### src/rtl/memory_dram_bridge.sv
// rtl/memory_dram_bridge.sv - PDP-6 core-memory slave to 64-bit pipelined Avalon master bridge
// Writes are posted through a small FIFO; a read waits for the FIFO to drain, then issues one master read.
module memory_dram_bridge #(
   parameter int          ADDR_W     = 18,
   parameter int          DATA_W     = 36,
   parameter logic [31:0] BASE_ADDR  = 32'h3000_0000,
   parameter int          WBUF_DEPTH = 4
) (
   input  logic                        clk,
   input  logic                        reset,
   input  logic [ADDR_W-1:0]           s_address,
   input  logic                        s_write,
   input  logic                        s_read,
   input  logic [DATA_W-1:0]           s_writedata,
   output logic [DATA_W-1:0]           s_readdata,
   output logic                        s_waitrequest,
   output logic [31:0]                 m_address,
   output logic                        m_write,
   output logic                        m_read,
   output logic [63:0]                 m_writedata,
   input  logic [63:0]                 m_readdata,
   input  logic                        m_waitrequest,
   input  logic                        m_readdatavalid,
   output logic [$clog2(WBUF_DEPTH):0] wbuf_count
);
   localparam int PTR_W = $clog2(WBUF_DEPTH);
   localparam int CNT_W = PTR_W + 1;

   typedef enum logic [2:0] {ST_IDLE, ST_WR, ST_RD_CMD, ST_RD_WAIT, ST_RD_DONE} state_t;
   state_t r_state, w_state_nxt;

   logic [ADDR_W-1:0] r_fifo_addr [WBUF_DEPTH];
   logic [DATA_W-1:0] r_fifo_data [WBUF_DEPTH];
   logic [PTR_W-1:0]  r_wr_ptr, r_rd_ptr;
   logic [CNT_W-1:0]  r_count, w_count_nxt;
   logic [ADDR_W-1:0] r_rd_addr, w_addr_sel;
   logic [DATA_W-1:0] r_readdata, w_head_data;
   logic              w_full, w_empty, w_push, w_pop, w_rd_phase, w_unused_rdata;

   // Fullness uses the registered count, so a full buffer refuses a push even while popping.
   assign w_full         = (r_count == CNT_W'(WBUF_DEPTH));
   assign w_empty        = (r_count == '0);
   assign w_push         = s_write & ~s_read & ~w_full;
   assign w_pop          = (r_state == ST_WR) & ~m_waitrequest;
   assign w_count_nxt    = r_count + CNT_W'(w_push) - CNT_W'(w_pop);
   assign w_unused_rdata = ^m_readdata;

   always_ff @(posedge clk) begin
      if (w_push) begin
         r_fifo_addr[r_wr_ptr] <= s_address;
         r_fifo_data[r_wr_ptr] <= s_writedata;
      end
   end

   always_ff @(posedge clk) begin
      if (!reset) begin
         r_wr_ptr <= '0;
         r_rd_ptr <= '0;
         r_count  <= '0;
      end else begin
         if (w_push) r_wr_ptr <= r_wr_ptr + 1'b1;
         if (w_pop)  r_rd_ptr <= r_rd_ptr + 1'b1;
         r_count <= w_count_nxt;
      end
   end

   always_ff @(posedge clk) begin
      if (!reset) begin
         r_state    <= ST_IDLE;
         r_rd_addr  <= '0;
         r_readdata <= '0;
      end else begin
         r_state <= w_state_nxt;
         if (r_state == ST_IDLE && w_empty && s_read) r_rd_addr <= s_address;
         if (r_state == ST_RD_WAIT && m_readdatavalid) r_readdata <= m_readdata[DATA_W-1:0];
      end
   end

   always_comb begin
      w_state_nxt = r_state;
      case (r_state)
         ST_IDLE: begin
            if (!w_empty)    w_state_nxt = ST_WR;
            else if (s_read) w_state_nxt = ST_RD_CMD;
         end
         ST_WR:      if (w_pop && w_count_nxt == '0) w_state_nxt = ST_IDLE;
         ST_RD_CMD:  if (!m_waitrequest)             w_state_nxt = ST_RD_WAIT;
         ST_RD_WAIT: if (m_readdatavalid)            w_state_nxt = ST_RD_DONE;
         ST_RD_DONE: w_state_nxt = ST_IDLE;
         default:    w_state_nxt = ST_IDLE;
      endcase
   end

   // An empty FIFO presents a zero head so the master bus idles at BASE_ADDR with zero data.
   assign w_rd_phase  = (r_state == ST_RD_CMD) || (r_state == ST_RD_WAIT) || (r_state == ST_RD_DONE);
   assign w_head_data = w_empty ? '0 : r_fifo_data[r_rd_ptr];
   assign w_addr_sel  = w_rd_phase ? r_rd_addr : (w_empty ? '0 : r_fifo_addr[r_rd_ptr]);

   assign m_address     = BASE_ADDR | 32'({w_addr_sel, 3'b000});
   assign m_writedata   = 64'(w_head_data);
   assign m_write       = (r_state == ST_WR);
   assign m_read        = (r_state == ST_RD_CMD);
   assign s_readdata    = r_readdata;
   assign s_waitrequest = s_read ? (r_state != ST_RD_DONE) : (s_write & w_full);
   assign wbuf_count    = r_count;
endmodule

### config.mk
export PLATFORM = asap7
export DESIGN_NAME = memory_dram_bridge
export DESIGN_NICKNAME = d
export VERILOG_FILES = /design/src/rtl/memory_dram_bridge.sv
export SDC_FILE = /design/constraint.sdc
export NUM_CORES = 1
export LEC_CHECK = 0
export BUFFER_PORTS_ARGS = -buffer_cell BUFx2_ASAP7_75t_R
export CAP_MARGIN = 20
export CORE_MARGIN = 1.2
export CORE_UTILIZATION = 32
export CORNER = TC
export DETAILED_ROUTE_END_ITERATION = 8
export PLACE_DENSITY_LB_ADDON = 0.2
export SETUP_SLACK_MARGIN = 10.0
export SYNTH_ARGS = -nofsm -noshare
export SYNTH_HDL_FRONTEND = slang
export SYNTH_SLANG_ARGS = --single-unit
export TNS_END_PERCENT = 1
### constraint.sdc
# times in ps, capacitances in fF
create_clock -name clk -period 474 [get_ports clk]
set_clock_uncertainty 15 [all_clocks]
set_input_delay 47.4 -clock clk [delete_from_list [all_inputs] [get_ports clk]]
set_output_delay 47.4 -clock clk [all_outputs]
set_load 5 [all_outputs]
[After elaboration in Yosys (flattened, before gate mapping)]
Memory sizes are Yosys's and may differ from the RTL's. A register that Yosys moved wholly into a read port is not among the register bits.
Index checks and enable logic that the tools add are counted.
Cells by class
  reduce and logical (&&, ||, !) cells: 10
  bitwise gates (word level): 7
  equal/unequal tests: 10
  mux-type cells: 16
  add/subtract/negate cells: 4
Operators with widths (count)
  two-way mux 18 bit: 2
  two-way mux 36 bit: 1
  two-way mux 3 bit: 5
  case mux 3 bit (4 select lines): 1
  logical NOT 3 bit: 3
  two-way mux 2 bit: 4
  == test 3 x 2 -> 1 bit, second input constant: 2
  == test 3 bit, second input constant: 2
  != test 3 bit, second input constant: 2
  adder 2 x 1 -> 2 bit, second input constant: 2
  AND 1 bit: 4
  logical AND 1 bit: 4
  != test 2 bit, second input constant: 2
  AND reduction 4 bit: 1
  adder 3 x 1 -> 3 bit: 1
  == test 3 x 1 -> 1 bit, second input constant: 1
  two-way mux 1 bit: 3
  NOT 1 bit: 3
  subtractor 3 x 1 -> 3 bit: 1
  logical OR 1 bit: 2
  != test 2 x 1 -> 1 bit, second input constant: 1
Storage, ports and cells
  bits in registers: 64
  output and inout port bits: 138
  memories kept: 2
  input bits: 124
  word-level logic and storage cells: 55
  bits in writable memories: 216
Memories
  r_fifo_data: depth 4, bits a word 36, read ports 1, clocked after Yosys merged registers in 1, write ports 1, line 33  | logic [DATA_W-1:0] r_fifo_data [WBUF_DEPTH];
  r_fifo_addr: depth 4, bits a word 18, read ports 1, clocked after Yosys merged registers in 1, write ports 1, line 32  | logic [ADDR_W-1:0] r_fifo_addr [WBUF_DEPTH];

[Logic depth before layout (Yosys ltp)]
Gate-level depths: netlist (run 1).
  depth after elaboration: 9
  gate-level depth with buffers: 11

[Least setup slack after synthesis (run 1)]
No wires, ideal clock.
  path kind: reg2reg
  start point: register r_count[2] (netlist: wbuf_count[2])
  end point: register r_state[0]
  arrival time: 392.7 ps
  path slack: 59.5 ps
  cell stages (with the launch flop): 11
  library setup time: 6.8 ps
  path through: DFFHQNx1 > INVx2 > AOI211x1 > XNOR2x2 > NAND2x1 > FAx1 > XNOR2x2 > XNOR2x2 > OA21x2 > OR4x1 > OA211x2
On the way
  word-level cells in the longest chain between the ends: 9
  elaborated cells between the ends (all ways): 13
RTL lines
  start: declaration: line 35  | logic [CNT_W-1:0] r_count, w_count_nxt;
  start signal: assignment: line 63  | r_count <= w_count_nxt;
  == test 3 bit: line 41  | assign w_full = (r_count == CNT_W'(WBUF_DEPTH));
  NOT 1 bit: line 43  | assign w_push = s_write & ~s_read & ~w_full;
  AND 1 bit: line 43
  adder 3 x 1 -> 3 bit: line 45  | assign w_count_nxt = r_count + CNT_W'(w_push) - CNT_W'(w_pop);
  subtractor 3 x 1 -> 3 bit: line 45
  logical NOT 3 bit: line 86  | ST_WR: if (w_pop && w_count_nxt == '0) w_state_nxt = ST_IDLE;
  logical AND 1 bit: line 86
  != test 2 x 1 -> 1 bit (no source line)
  AND reduction 4 bit (no source line)
  end signal: assignment: line 73  | r_state <= w_state_nxt;
  end: declaration: line 30  | state_t r_state, w_state_nxt;
Several ways; a longest one is shown, not always the timed one.
A chain may end at the register's enable or synchronous reset.

==> results of run 1 <==
-- cell families (layout without fill, tap and decap cells) --
group                    count (synthesis)  count (layout)
buffers and inverters                  309             631
other                                    2              42
XOR/XNOR                                 6               6
AND/OR/NAND/NOR                        417             417
AO/OA/AOI/OAI                          463             463
flip-flops                             282             282
adder cells (fa/ha/maj)                  1               1
-- registers in the layout, summed over array words and instances, names as in the netlist, named ones only --
register	cells
r_fifo_data	144
r_fifo_addr	72
s_readdata	36
r_rd_addr	18
r_state	3
wbuf_count	3
r_rd_ptr	2
r_wr_ptr	2
-- stage by stage --
stage	utilization	total power (W)	worst slack, ps	cells	area (µm²)
3_3_place_gp	0.3433	0.002468	53.99	1767	200.0
2_1_floorplan	-	0.002291	59.51	1520	191.3
6_report	0.3848	0.003073	35.44	2020	224.2
4_1_cts	0.3837	0.003096	11.66	2013	223.6
5_1_grt	0.3848	0.003178	16.22	2020	224.2
3_5_place_dp	0.3433	0.002471	51.51	1767	200.0
-- per-layer routing --
layer	share of wire	vias to the layer above	track usage
M3	0.45	596	0.1405
M1	-	5461	-
M2	0.43	7218	0.1678
M4	0.082	153	0.02247
M5	0.037	0	0.01461
M7	0	-	0
M6	0	0	0
-- critical path, cell delays in order, from the launching register on --
cell	delay, ps
DFFHQNx3	98
BUFx6f	41
BUFx3	41
NAND2x1	12
OA211x2	36
OA21x2	25
BUFx2	28
-- cell usage in the layout (no fill, tap or decap), types with 2 or more instances in the layout --
cell type	count
XNOR2x2	6
AND2x4	2
AO21x1	128
OR2x2	14
BUFx16f	16
AND3x1	7
OAI22x1	18
DFFHQNx1	280
BUFx8	3
TIEHIx1	2
BUFx4f	5
BUFx10	4
NAND2x1	192
AO21x2	52
TIELOx1	40
OR3x1	3
OR5x1	4
BUFx3	18
NOR2x1	86
AND2x2	100
OA211x2	147
OR4x1	2
NOR3x1	2
BUFx6f	11
BUFx2	412
INVx1	158
OA21x2	114
NAND2x2	2
-- report_power, final --
part | switching, W | internal, W
clock network | 0.000260 | 0.000333
registers | 0.000144 | 0.00111
logic | 0.000593 | 0.000636
-- path summary, 6_finish.rpt --
kind | to | cells after the start
worst min-delay path | r_fifo_data[3][16]$_DFFE_PP_ | 4
worst max register to register | r_state[0]$_SDFFE_PN0P_ | 10
worst min register to register | r_fifo_addr[1][1]$_DFFE_PP_ | 2
worst max-delay path | m_writedata[31] | 6
-- what timing repair did --
action,in CTS,in global routing
setup buffers,0,1
endpoints found under the setup margin,0,8
endpoints found under the hold margin,270,6
hold buffers,214,6
gates resized for setup,0,0
-- area by class of cell --
type / instances / share of cell area
multi-input cells: 887 / 0.3871
flip-flops and latches: 282 / 0.3670
repair buffers: 440 / 0.1478
clock buffers: 30 / 0.03376
inverters: 159 / 0.03109
well taps: 178 / 0.02315
tie cells: 42 / 0.008195
clock inverters: 2 / 0.001886
==> flow_metrics.py, run 1 <==
metrics = {
    "floorplan": {
        "coreArea_um2": 582.6,
        "fp.dieH_um": 26.74,
        "fp.dieArea_um2": 715.0,
        "rows": 89,
        "die_w_um": 26.74,
        "io_pins": 262,
        "initial_utilization": 0.3254,
    },
    "critical_path": {
        "reg2reg_from": "r_state[1]$_SDFFE_PN0P_",
        "critical_path_arrival_ps": 376,
        "cp-start-kind": "flip-flop",
        "crit_fanout": 21,
        "cp.required_ps": 412,
        "worstSetupEndpointType": "output port",
        "reg2reg_slack_ps": 47,
        "critPathKind": "reg -> out",
    },
    "route": {
        "routed_wirelength_um": 4323,
        "m2_length_um": 1845,
        "via_count": 13430,
        "drc": 0,
        "drt_first_pass_iters": 4,
        "wl_m3_um": 1961,
        "wire_per_inst_um": 2.140,
        "via_per_inst": 6.648,
        "wl_m4_um": 355,
        "drtIter0Drc": 275,
        "drtAntennaViolNets": 0,
    },
    "clock_tree": {
        "clock_path_buffers": 3,
        "cts_tree": "built",
        "clock_latency_ps": 89,
        "ctsHtreeMaxLevel": 1,
        "clk_pin_slew_ps": 16,
        "cts.sinks": 282,
        "cts_root_buffer": "BUFx8",
        "cts_buffers": 18,
    },
    "global_routing": {
        "grt_util_all_layers": 0.07099,
        "grt_max_degree": 83,
        "grt_pass1_vias": 12760,
        "grt_first_pass_wirelength_um": 6580,
        "overflow": 0,
    },
    "synth": {
        "ys_types": 35,
        "avgSynthCellArea_um2": 0.1281,
        "synth_top_area_frac": 0.4338,
        "synth_ff_type": "DFFHQNx1",
        "seq_area_frac_synth": 0.4338,
        "synthesis.area_um2": 189.6,
        "ys_async_sr_fraction": 0,
        "synth.cells.most_frequent": "282 x DFFHQNx1, 192 x NAND2x1, 158 x INVx1",
        "synthCells": 1480,
        "synth_compound_area_frac": 0.2560,
        "synth_comb_area_leader": "compound AO/OA/AOI/OAI gates",
        "yosysWarnings": 1,
        "yosys.area_share.simple": 0.1955,
        "ys_ff_latch": 282,
        "netlist_top_cells_area": "DFFHQNx1 43%, OA211x2 9.0%, NAND2x1 8.9%, OA21x2 6.1%, AO21x1 5.9%",
        "synth_xor_area_frac": 0.005076,
        "synthAdderAreaFrac": 0.001077,
        "post-synth-top-area-cell": "DFFHQNx1",
        "synth_most_common_cell": "DFFHQNx1",
    },
    "sta": {
        "rsz0062_at_grt": "false",
        "slew_viol_final": 0,
        "worst_slew_pin_slew_ps": 196.9,
        "timing.final.crit_share": 0.9252,
        "relSlewSlack": 0.3848,
        "fin_setup_tns_ps": 0,
        "hold_slack_ps": 3.820,
        "setup_violations": 0,
        "min_period_ps": 438.6,
        "fmaxAchievable_mhz": 2280,
        "hold_viol_final": 0,
    },
    "power": {
        "vdd_drop_max_uv": 3272,
        "power_leakage_nw": 208.2,
        "powerDensity_mw_per_mm2": 13710,
    },
    "final_layout": {
        "fillers": 2808,
        "regArea_um2": 82.27,
        "fin_nets": 1955,
        "drive_gt1_frac": 0.4957,
        "area_delta_synth_final_pct": 18.25,
        "multi_input_comb_area_um2": 86.77,
        "antenna_cells": 0,
    },
    "place": {
        "numPortBuffers": 191,
        "dpl.hpwl_um": 2566,
        "place_congestion": 0.5384,
    },
    "run": {
        "drv_cap": 0,
    },
    "worst_hold_path": {
        "hold_path.startpoint": "s_writedata[16]",
        "hold_path.class": "in -> reg",
    },
    "outcome": {
        "outcome": "finished, final reports clean",
    },
}
Power figures use the tool's default switching activity.
==> run 2: changes to the inputs <==
CELL_PAD_IN_SITES_DETAIL_PLACEMENT = 1   (was not set)
CELL_PAD_IN_SITES_GLOBAL_PLACEMENT = 2   (was not set)
==> run 2 against run 1 <==
Against the previous run: final cell count fell by 0.25%; core utilization fell by 0.20 points; sequential share of layout area rose by 0.19 points; critical path type unchanged; highest routed layer unchanged; largest power group unchanged.
==> flow_metrics.py, run 2 (synthesis gave the netlist of run 1 again) <==
metrics = {
    "final_layout": {
        "area_delta_synth_final_pct": 17.64,
        "fin_nets": 1952,
        "regMostFlops": "r_fifo_data",
        "multi_input_comb_area_um2": 86.77,
        "largest_register_ffs": 144,
        "drive_gt1_frac": 0.4943,
        "layout_commonest_cell": "BUFx2",
        "antenna_cells": 0,
        "regArea_um2": 82.27,
        "fillers": 3567,
        "mostFrequentLayoutCells": "419 x BUFx2, 280 x DFFHQNx1, 192 x NAND2x1",
    },
    "place": {
        "dpl.hpwl_um": 2731,
        "numPortBuffers": 191,
        "place_congestion": 0.5342,
        "dp_slack_ps": 46.66,
    },
    "sta": {
        "slew_viol_final": 0,
        "fmaxAchievable_mhz": 2296,
        "timing.final.crit_share": 0.9188,
        "fin_setup_tns_ps": 0,
        "worst_slew_pin_slew_ps": 199.6,
        "hold_viol_final": 0,
        "setup_ws_ps": 38.48,
        "relSlewSlack": 0.3763,
        "setup_violations": 0,
        "min_period_ps": 435.5,
        "rsz0062_at_grt": "false",
    },
    "clock_tree": {
        "clock_path_buffers": 3,
        "cts.sinks": 282,
        "cts_tree": "built",
        "cts_resized": 0,
        "clock_latency_ps": 87,
        "cts_root_buffer": "BUFx8",
        "ctsHtreeMaxLevel": 1,
        "clk_pin_slew_ps": 22,
        "cts_buffers": 18,
    },
    "floorplan": {
        "fp.dieH_um": 26.74,
        "fp.dieArea_um2": 715.0,
        "rows": 89,
        "io_pins": 262,
        "initial_utilization": 0.3254,
        "coreArea_um2": 582.6,
        "die_w_um": 26.74,
    },
    "route": {
        "via_count": 13430,
        "m2_length_um": 1986,
        "wl_m4_um": 316,
        "drtIter0Drc": 186,
        "wire_per_inst_um": 2.307,
        "via_per_inst": 6.665,
        "wl_m3_um": 2164,
        "routed_wirelength_um": 4648,
        "drc": 0,
        "drtAntennaViolNets": 0,
        "drt_first_pass_iters": 3,
    },
    "critical_path": {
        "critPathKind": "reg -> out",
        "worstPathCellList": "BUFx10 > OA211x2 > OA21x2 > BUFx2",
        "cpMaxStageDelayCell": "DFFHQNx3",
        "cp.required_ps": 412,
        "cp-start-kind": "flip-flop",
        "critical_path_arrival_ps": 373,
        "crit_fanout": 96,
        "worstSetupEndpointType": "output port",
        "slowest_delay_ps": 82,
    },
    "power": {
        "vdd_drop_max_uv": 3492,
        "power_leakage_nw": 206.3,
        "powerDensity_mw_per_mm2": 13650,
    },
    "global_routing": {
        "overflow": 0,
        "grt_max_degree": 97,
        "grt_util_all_layers": 0.07708,
        "grt_first_pass_wirelength_um": 7096,
        "grt_pass1_vias": 13270,
    },
    "run": {
        "drv_cap": 0,
    },
    "worst_hold_path": {
        "hold_path.class": "in -> reg",
    },
    "outcome": {
        "outcome": "finished, final reports clean",
    },
}
[run 2: timing repair]
action | CTS | global route
hold buffers | 218 | 4
hold endpoints to repair | 270 | 4
setup buffers | 0 | 0
[run 2: layout make-up]
cell class / instances / share of cell area
well taps: 178 / 0.02328
tie cells: 42 / 0.008238
flip-flops and latches: 282 / 0.3689
clock buffers: 30 / 0.03138
inverters: 159 / 0.03125
multi-input cells: 887 / 0.3891
repair buffers: 437 / 0.1478
[run 2: power by group]
group | leakage, nW | internal (W) | switching [W]
clock | 10.6 | 0.000301 | 0.000254
combinational | 132 | 0.000638 | 0.000599
sequential | 63.5 | 0.00111 | 0.000144
[run 2: final timing paths]
kind / from / end / slack [ps] / cells past startpoint
max reg2reg: r_state[1]$_SDFFE_PN0P_ / r_state[0]$_SDFFE_PN0P_ / 41 / 10
min: s_writedata[29] / r_fifo_data[3][29]$_DFFE_PP_ / 2 / 4
max: flip-flop / m_writedata[20] / 38 / 4
min reg2reg: r_fifo_addr[1][6]$_DFFE_PP_ / r_fifo_addr[1][6]$_DFFE_PP_ / 50 / 2
[run 2: through the flow]
stage | hold slack, ps | area (µm²) | instances | utilization | total power, W
after floorplan | 40.60 | 191.3 | 1520 | - | 0.002291
after global placement | 49.90 | 199.4 | 1762 | 0.3422 | 0.002474
after detailed placement | 49.88 | 199.4 | 1762 | 0.3422 | 0.002481
after CTS | 0.01767 | 222.3 | 2010 | 0.3815 | 0.003070
after global routing | 0.3368 | 223.0 | 2015 | 0.3827 | 0.003155
final | 1.838 | 223.0 | 2015 | 0.3827 | 0.003043
[run 2: per-layer routing]
metal  GRT usage  vias to the layer above  part of all wire
M4       0.02502                      170             0.068
M6             0                        0                 0
M5       0.01607                        0             0.039
M3        0.1565                      447              0.47
M1             -                     5453                 -
M7             0                        -                 0
M2        0.1769                     7359              0.43
[run 2: critical path, delay by kind of cell, from the launching register on]
kind	cells	cell delay (ps)
buffers and inverters	2	71
DFF	1	82
AOI/OAI and AO/OA	2	89
==> run 3: changes to the inputs <==
--- a/config.mk
+++ b/config.mk
@@ -10,5 +10,5 @@
 export CELL_PAD_IN_SITES_DETAIL_PLACEMENT = 1
 export CELL_PAD_IN_SITES_GLOBAL_PLACEMENT = 2
-export CORE_MARGIN = 1.2
+export CORE_MARGIN = 2
 export CORE_UTILIZATION = 32
 export CORNER = TC
==> constraint.sdc (replaced) <==
# times in ps, capacitances in fF
create_clock -name clk -period 474 [get_ports clk]
set_clock_uncertainty 15 [all_clocks]
set_input_delay 94.8 -clock clk [delete_from_list [all_inputs] [get_ports clk]]
set_output_delay 94.8 -clock clk [all_outputs]
set_load 5 [all_outputs]
==> run 3 against run 2 <==
Against the previous run: non-clock buffer count is 207 lower; global-route usage is 1.0 points lower; total power is 1.9% higher; critical endpoint is now m_address[12]; fmax is 4.3% lower; count of clock-buffer cells in the layout stayed put; die area is 12% higher; critical path type unchanged; routed wire length is 1.2% higher; via count is 6.3% lower; sequential share of layout area is 1.9 points higher; clock power is 13% higher; worst setup slack worse by 19 ps.
==> flow_metrics.py, run 3 (synthesis gave the netlist of run 1 again) <==
metrics = {
    "clock_tree": {
        "clock_path_buffers": 3,
        "cts_buffers": 19,
        "ctsHtreeMaxLevel": 1,
        "cts_root_buffer": "BUFx8",
        "clk_pin_slew_ps": 16,
        "cts_tree": "built",
        "cts.sinks": 282,
        "clock_latency_ps": 89,
    },
    "critical_path": {
        "ff2ff_path_depth": 10,
        "slowest_delay_ps": 69,
        "cp-start-kind": "flip-flop",
        "worstPathCellList": "BUFx10 > OA211x2 > INVx1 > OA21x2 > OAI22x1 > BUFx2",
        "cp.required_ps": 364,
        "rr_endpoint": "r_state[0]$_SDFFE_PN0P_",
        "worstSetupEndpointType": "output port",
        "crit_fanout": 42,
        "cpMaxStageDelayCell": "DFFHQNx2",
        "critPathKind": "reg -> out",
        "reg2reg_slack_ps": 70,
        "reg2reg_from": "r_state[2]$_SDFFE_PN0P_",
        "critical_path_arrival_ps": 345,
    },
    "global_routing": {
        "grt_first_pass_wirelength_um": 6855,
        "grt_util_all_layers": 0.06691,
        "grt_pass1_vias": 12100,
        "grt_max_degree": 83,
        "overflow": 0,
    },
    "sta": {
        "hold_viol_final": 0,
        "slew_viol_final": 0,
        "fin_setup_tns_ps": 0,
        "setup_ws_ps": 19.03,
        "worst_slew_pin_slew_ps": 175.2,
        "rsz0062_at_grt": "true",
        "setup_violations": 0,
        "relSlewSlack": 0.4526,
        "timing.final.crit_share": 0.9598,
        "fmaxAchievable_mhz": 2198,
        "min_period_ps": 455.0,
    },
    "route": {
        "drt_first_pass_iters": 4,
        "via_per_inst": 6.951,
        "drtIter0Drc": 237,
        "drtAntennaViolNets": 0,
        "via_count": 12590,
        "m2_length_um": 1961,
        "wl_m4_um": 384,
        "wire_per_inst_um": 2.599,
        "drc": 0,
        "wl_m3_um": 2115,
        "routed_wirelength_um": 4706,
    },
    "place": {
        "dp_cells": 1768,
        "place_congestion": 0.5400,
        "placed_area_um2": 200.4,
        "numPortBuffers": 191,
        "dp_slack_ps": 40.34,
        "dpl.hpwl_um": 2930,
    },
    "final_layout": {
        "fin_nets": 1746,
        "final_cells": 1811,
        "mostFrequentLayoutCells": "280 x DFFHQNx1, 192 x NAND2x1, 186 x BUFx2",
        "regArea_um2": 82.27,
        "antenna_cells": 0,
        "layout_commonest_cell": "DFFHQNx1",
        "area_delta_synth_final_pct": 11.81,
        "multi_input_comb_area_um2": 86.94,
        "fin_area_um2": 212.0,
        "regMostFlops": "r_fifo_data",
        "largest_register_ffs": 144,
        "drive_gt1_frac": 0.4323,
        "fillers": 3403,
    },
    "worst_hold_path": {
        "hold_path.startpoint": "s_writedata[11]",
        "hold_path.class": "in -> reg",
        "holdPathStages": 2,
        "min_to": "r_fifo_data[1][11]$_DFFE_PP_",
    },
    "power": {
        "pwr-share-seq": 0.404,
        "switching_share": 0.3237,
        "pwr-share-clk": 0.203,
        "powerDensity_mw_per_mm2": 14630,
        "pwr-share-comb": 0.393,
        "power_leakage_nw": 204.1,
        "power_w": 0.003101,
        "p_int_w": 0.002097,
        "switchingPower_w": 0.001004,
        "vdd_drop_max_uv": 3083,
    },
    "floorplan": {
        "coreArea_um2": 582.6,
        "rows": 89,
        "fp.dieH_um": 28.34,
        "die_w_um": 28.34,
        "initial_utilization": 0.3254,
        "io_pins": 262,
        "fp.dieArea_um2": 803.1,
    },
    "outcome": {
        "outcome": "finished, final reports clean",
    },
    "run": {
        "drv_cap": 0,
    },
}
run 3: worst max-delay path, delay by kind of cell (launching register included):
kind | cells | cell delay (ps)
AOI/OAI and AO/OA | 3 | 91
buffers and inverters | 3 | 79
DFF | 1 | 69
run 3: power by group through the flow:
stage / sequential [W] / clock (W) / combinational [W]
finish: 0.00125 / 0.000630 / 0.00122
global route: 0.00126 / 0.000665 / 0.00129
CTS: 0.00125 / 0.000644 / 0.00122
detailed placement: 0.00128 / 0 / 0.00121
global placement: 0.00128 / 0 / 0.00121
floorplan: 0.00127 / 0 / 0.00103
run 3: stage by stage:
stage,hold slack [ps],utilization
floorplan,48.64,-
global placement,49.90,0.3439
detailed placement,49.90,0.3439
CTS,10.90,0.3588
global route,10.61,0.3638
finish,16.40,0.3638
run 3: how the worst max path moves through the flow:
| stage | from | to | slack (ps) | cells after the start |
|---|---|---|---|---|
| floorplan | s_read | r_state[0]$_SDFFE_PN0P_ | 34 | 10 |
| global placement | s_write | r_state[0]$_SDFFE_PN0P_ | 42 | 11 |
| detailed placement | s_write | r_state[0]$_SDFFE_PN0P_ | 40 | 11 |
| CTS | flip-flop | m_writedata[6] | 5 | 6 |
| global route | flip-flop | m_address[12] | 2 | 6 |
| finish | flip-flop | m_address[12] | 19 | 6 |
run 3: cell type report:
type | count | area share
tap | 178 | 0.02449
clock buffer | 30 | 0.03824
sequential | 282 | 0.3882
timing repair buffer | 230 | 0.09575
clock inverter | 3 | 0.001513
inverter | 159 | 0.03302
tie | 42 | 0.008667
multi-input combinational | 887 | 0.4102
run 3: layer usage:
metal	track usage	share of wire	vias up
M6	0	0	0
M2	0.1498	0.42	6891
M3	0.1312	0.45	468
M1	-	-	5043
M4	0.02582	0.082	186
M5	0.01997	0.052	0
M7	0	0	-
run 3: what timing repair did:
action	in CTS	in global routing
hold buffers	0	0
gates resized for setup	7	38
cloned	0	7
pin swaps	0	3
setup endpoints to repair	39	52
setup buffers	1	2
endpoints found under the hold margin	0	0
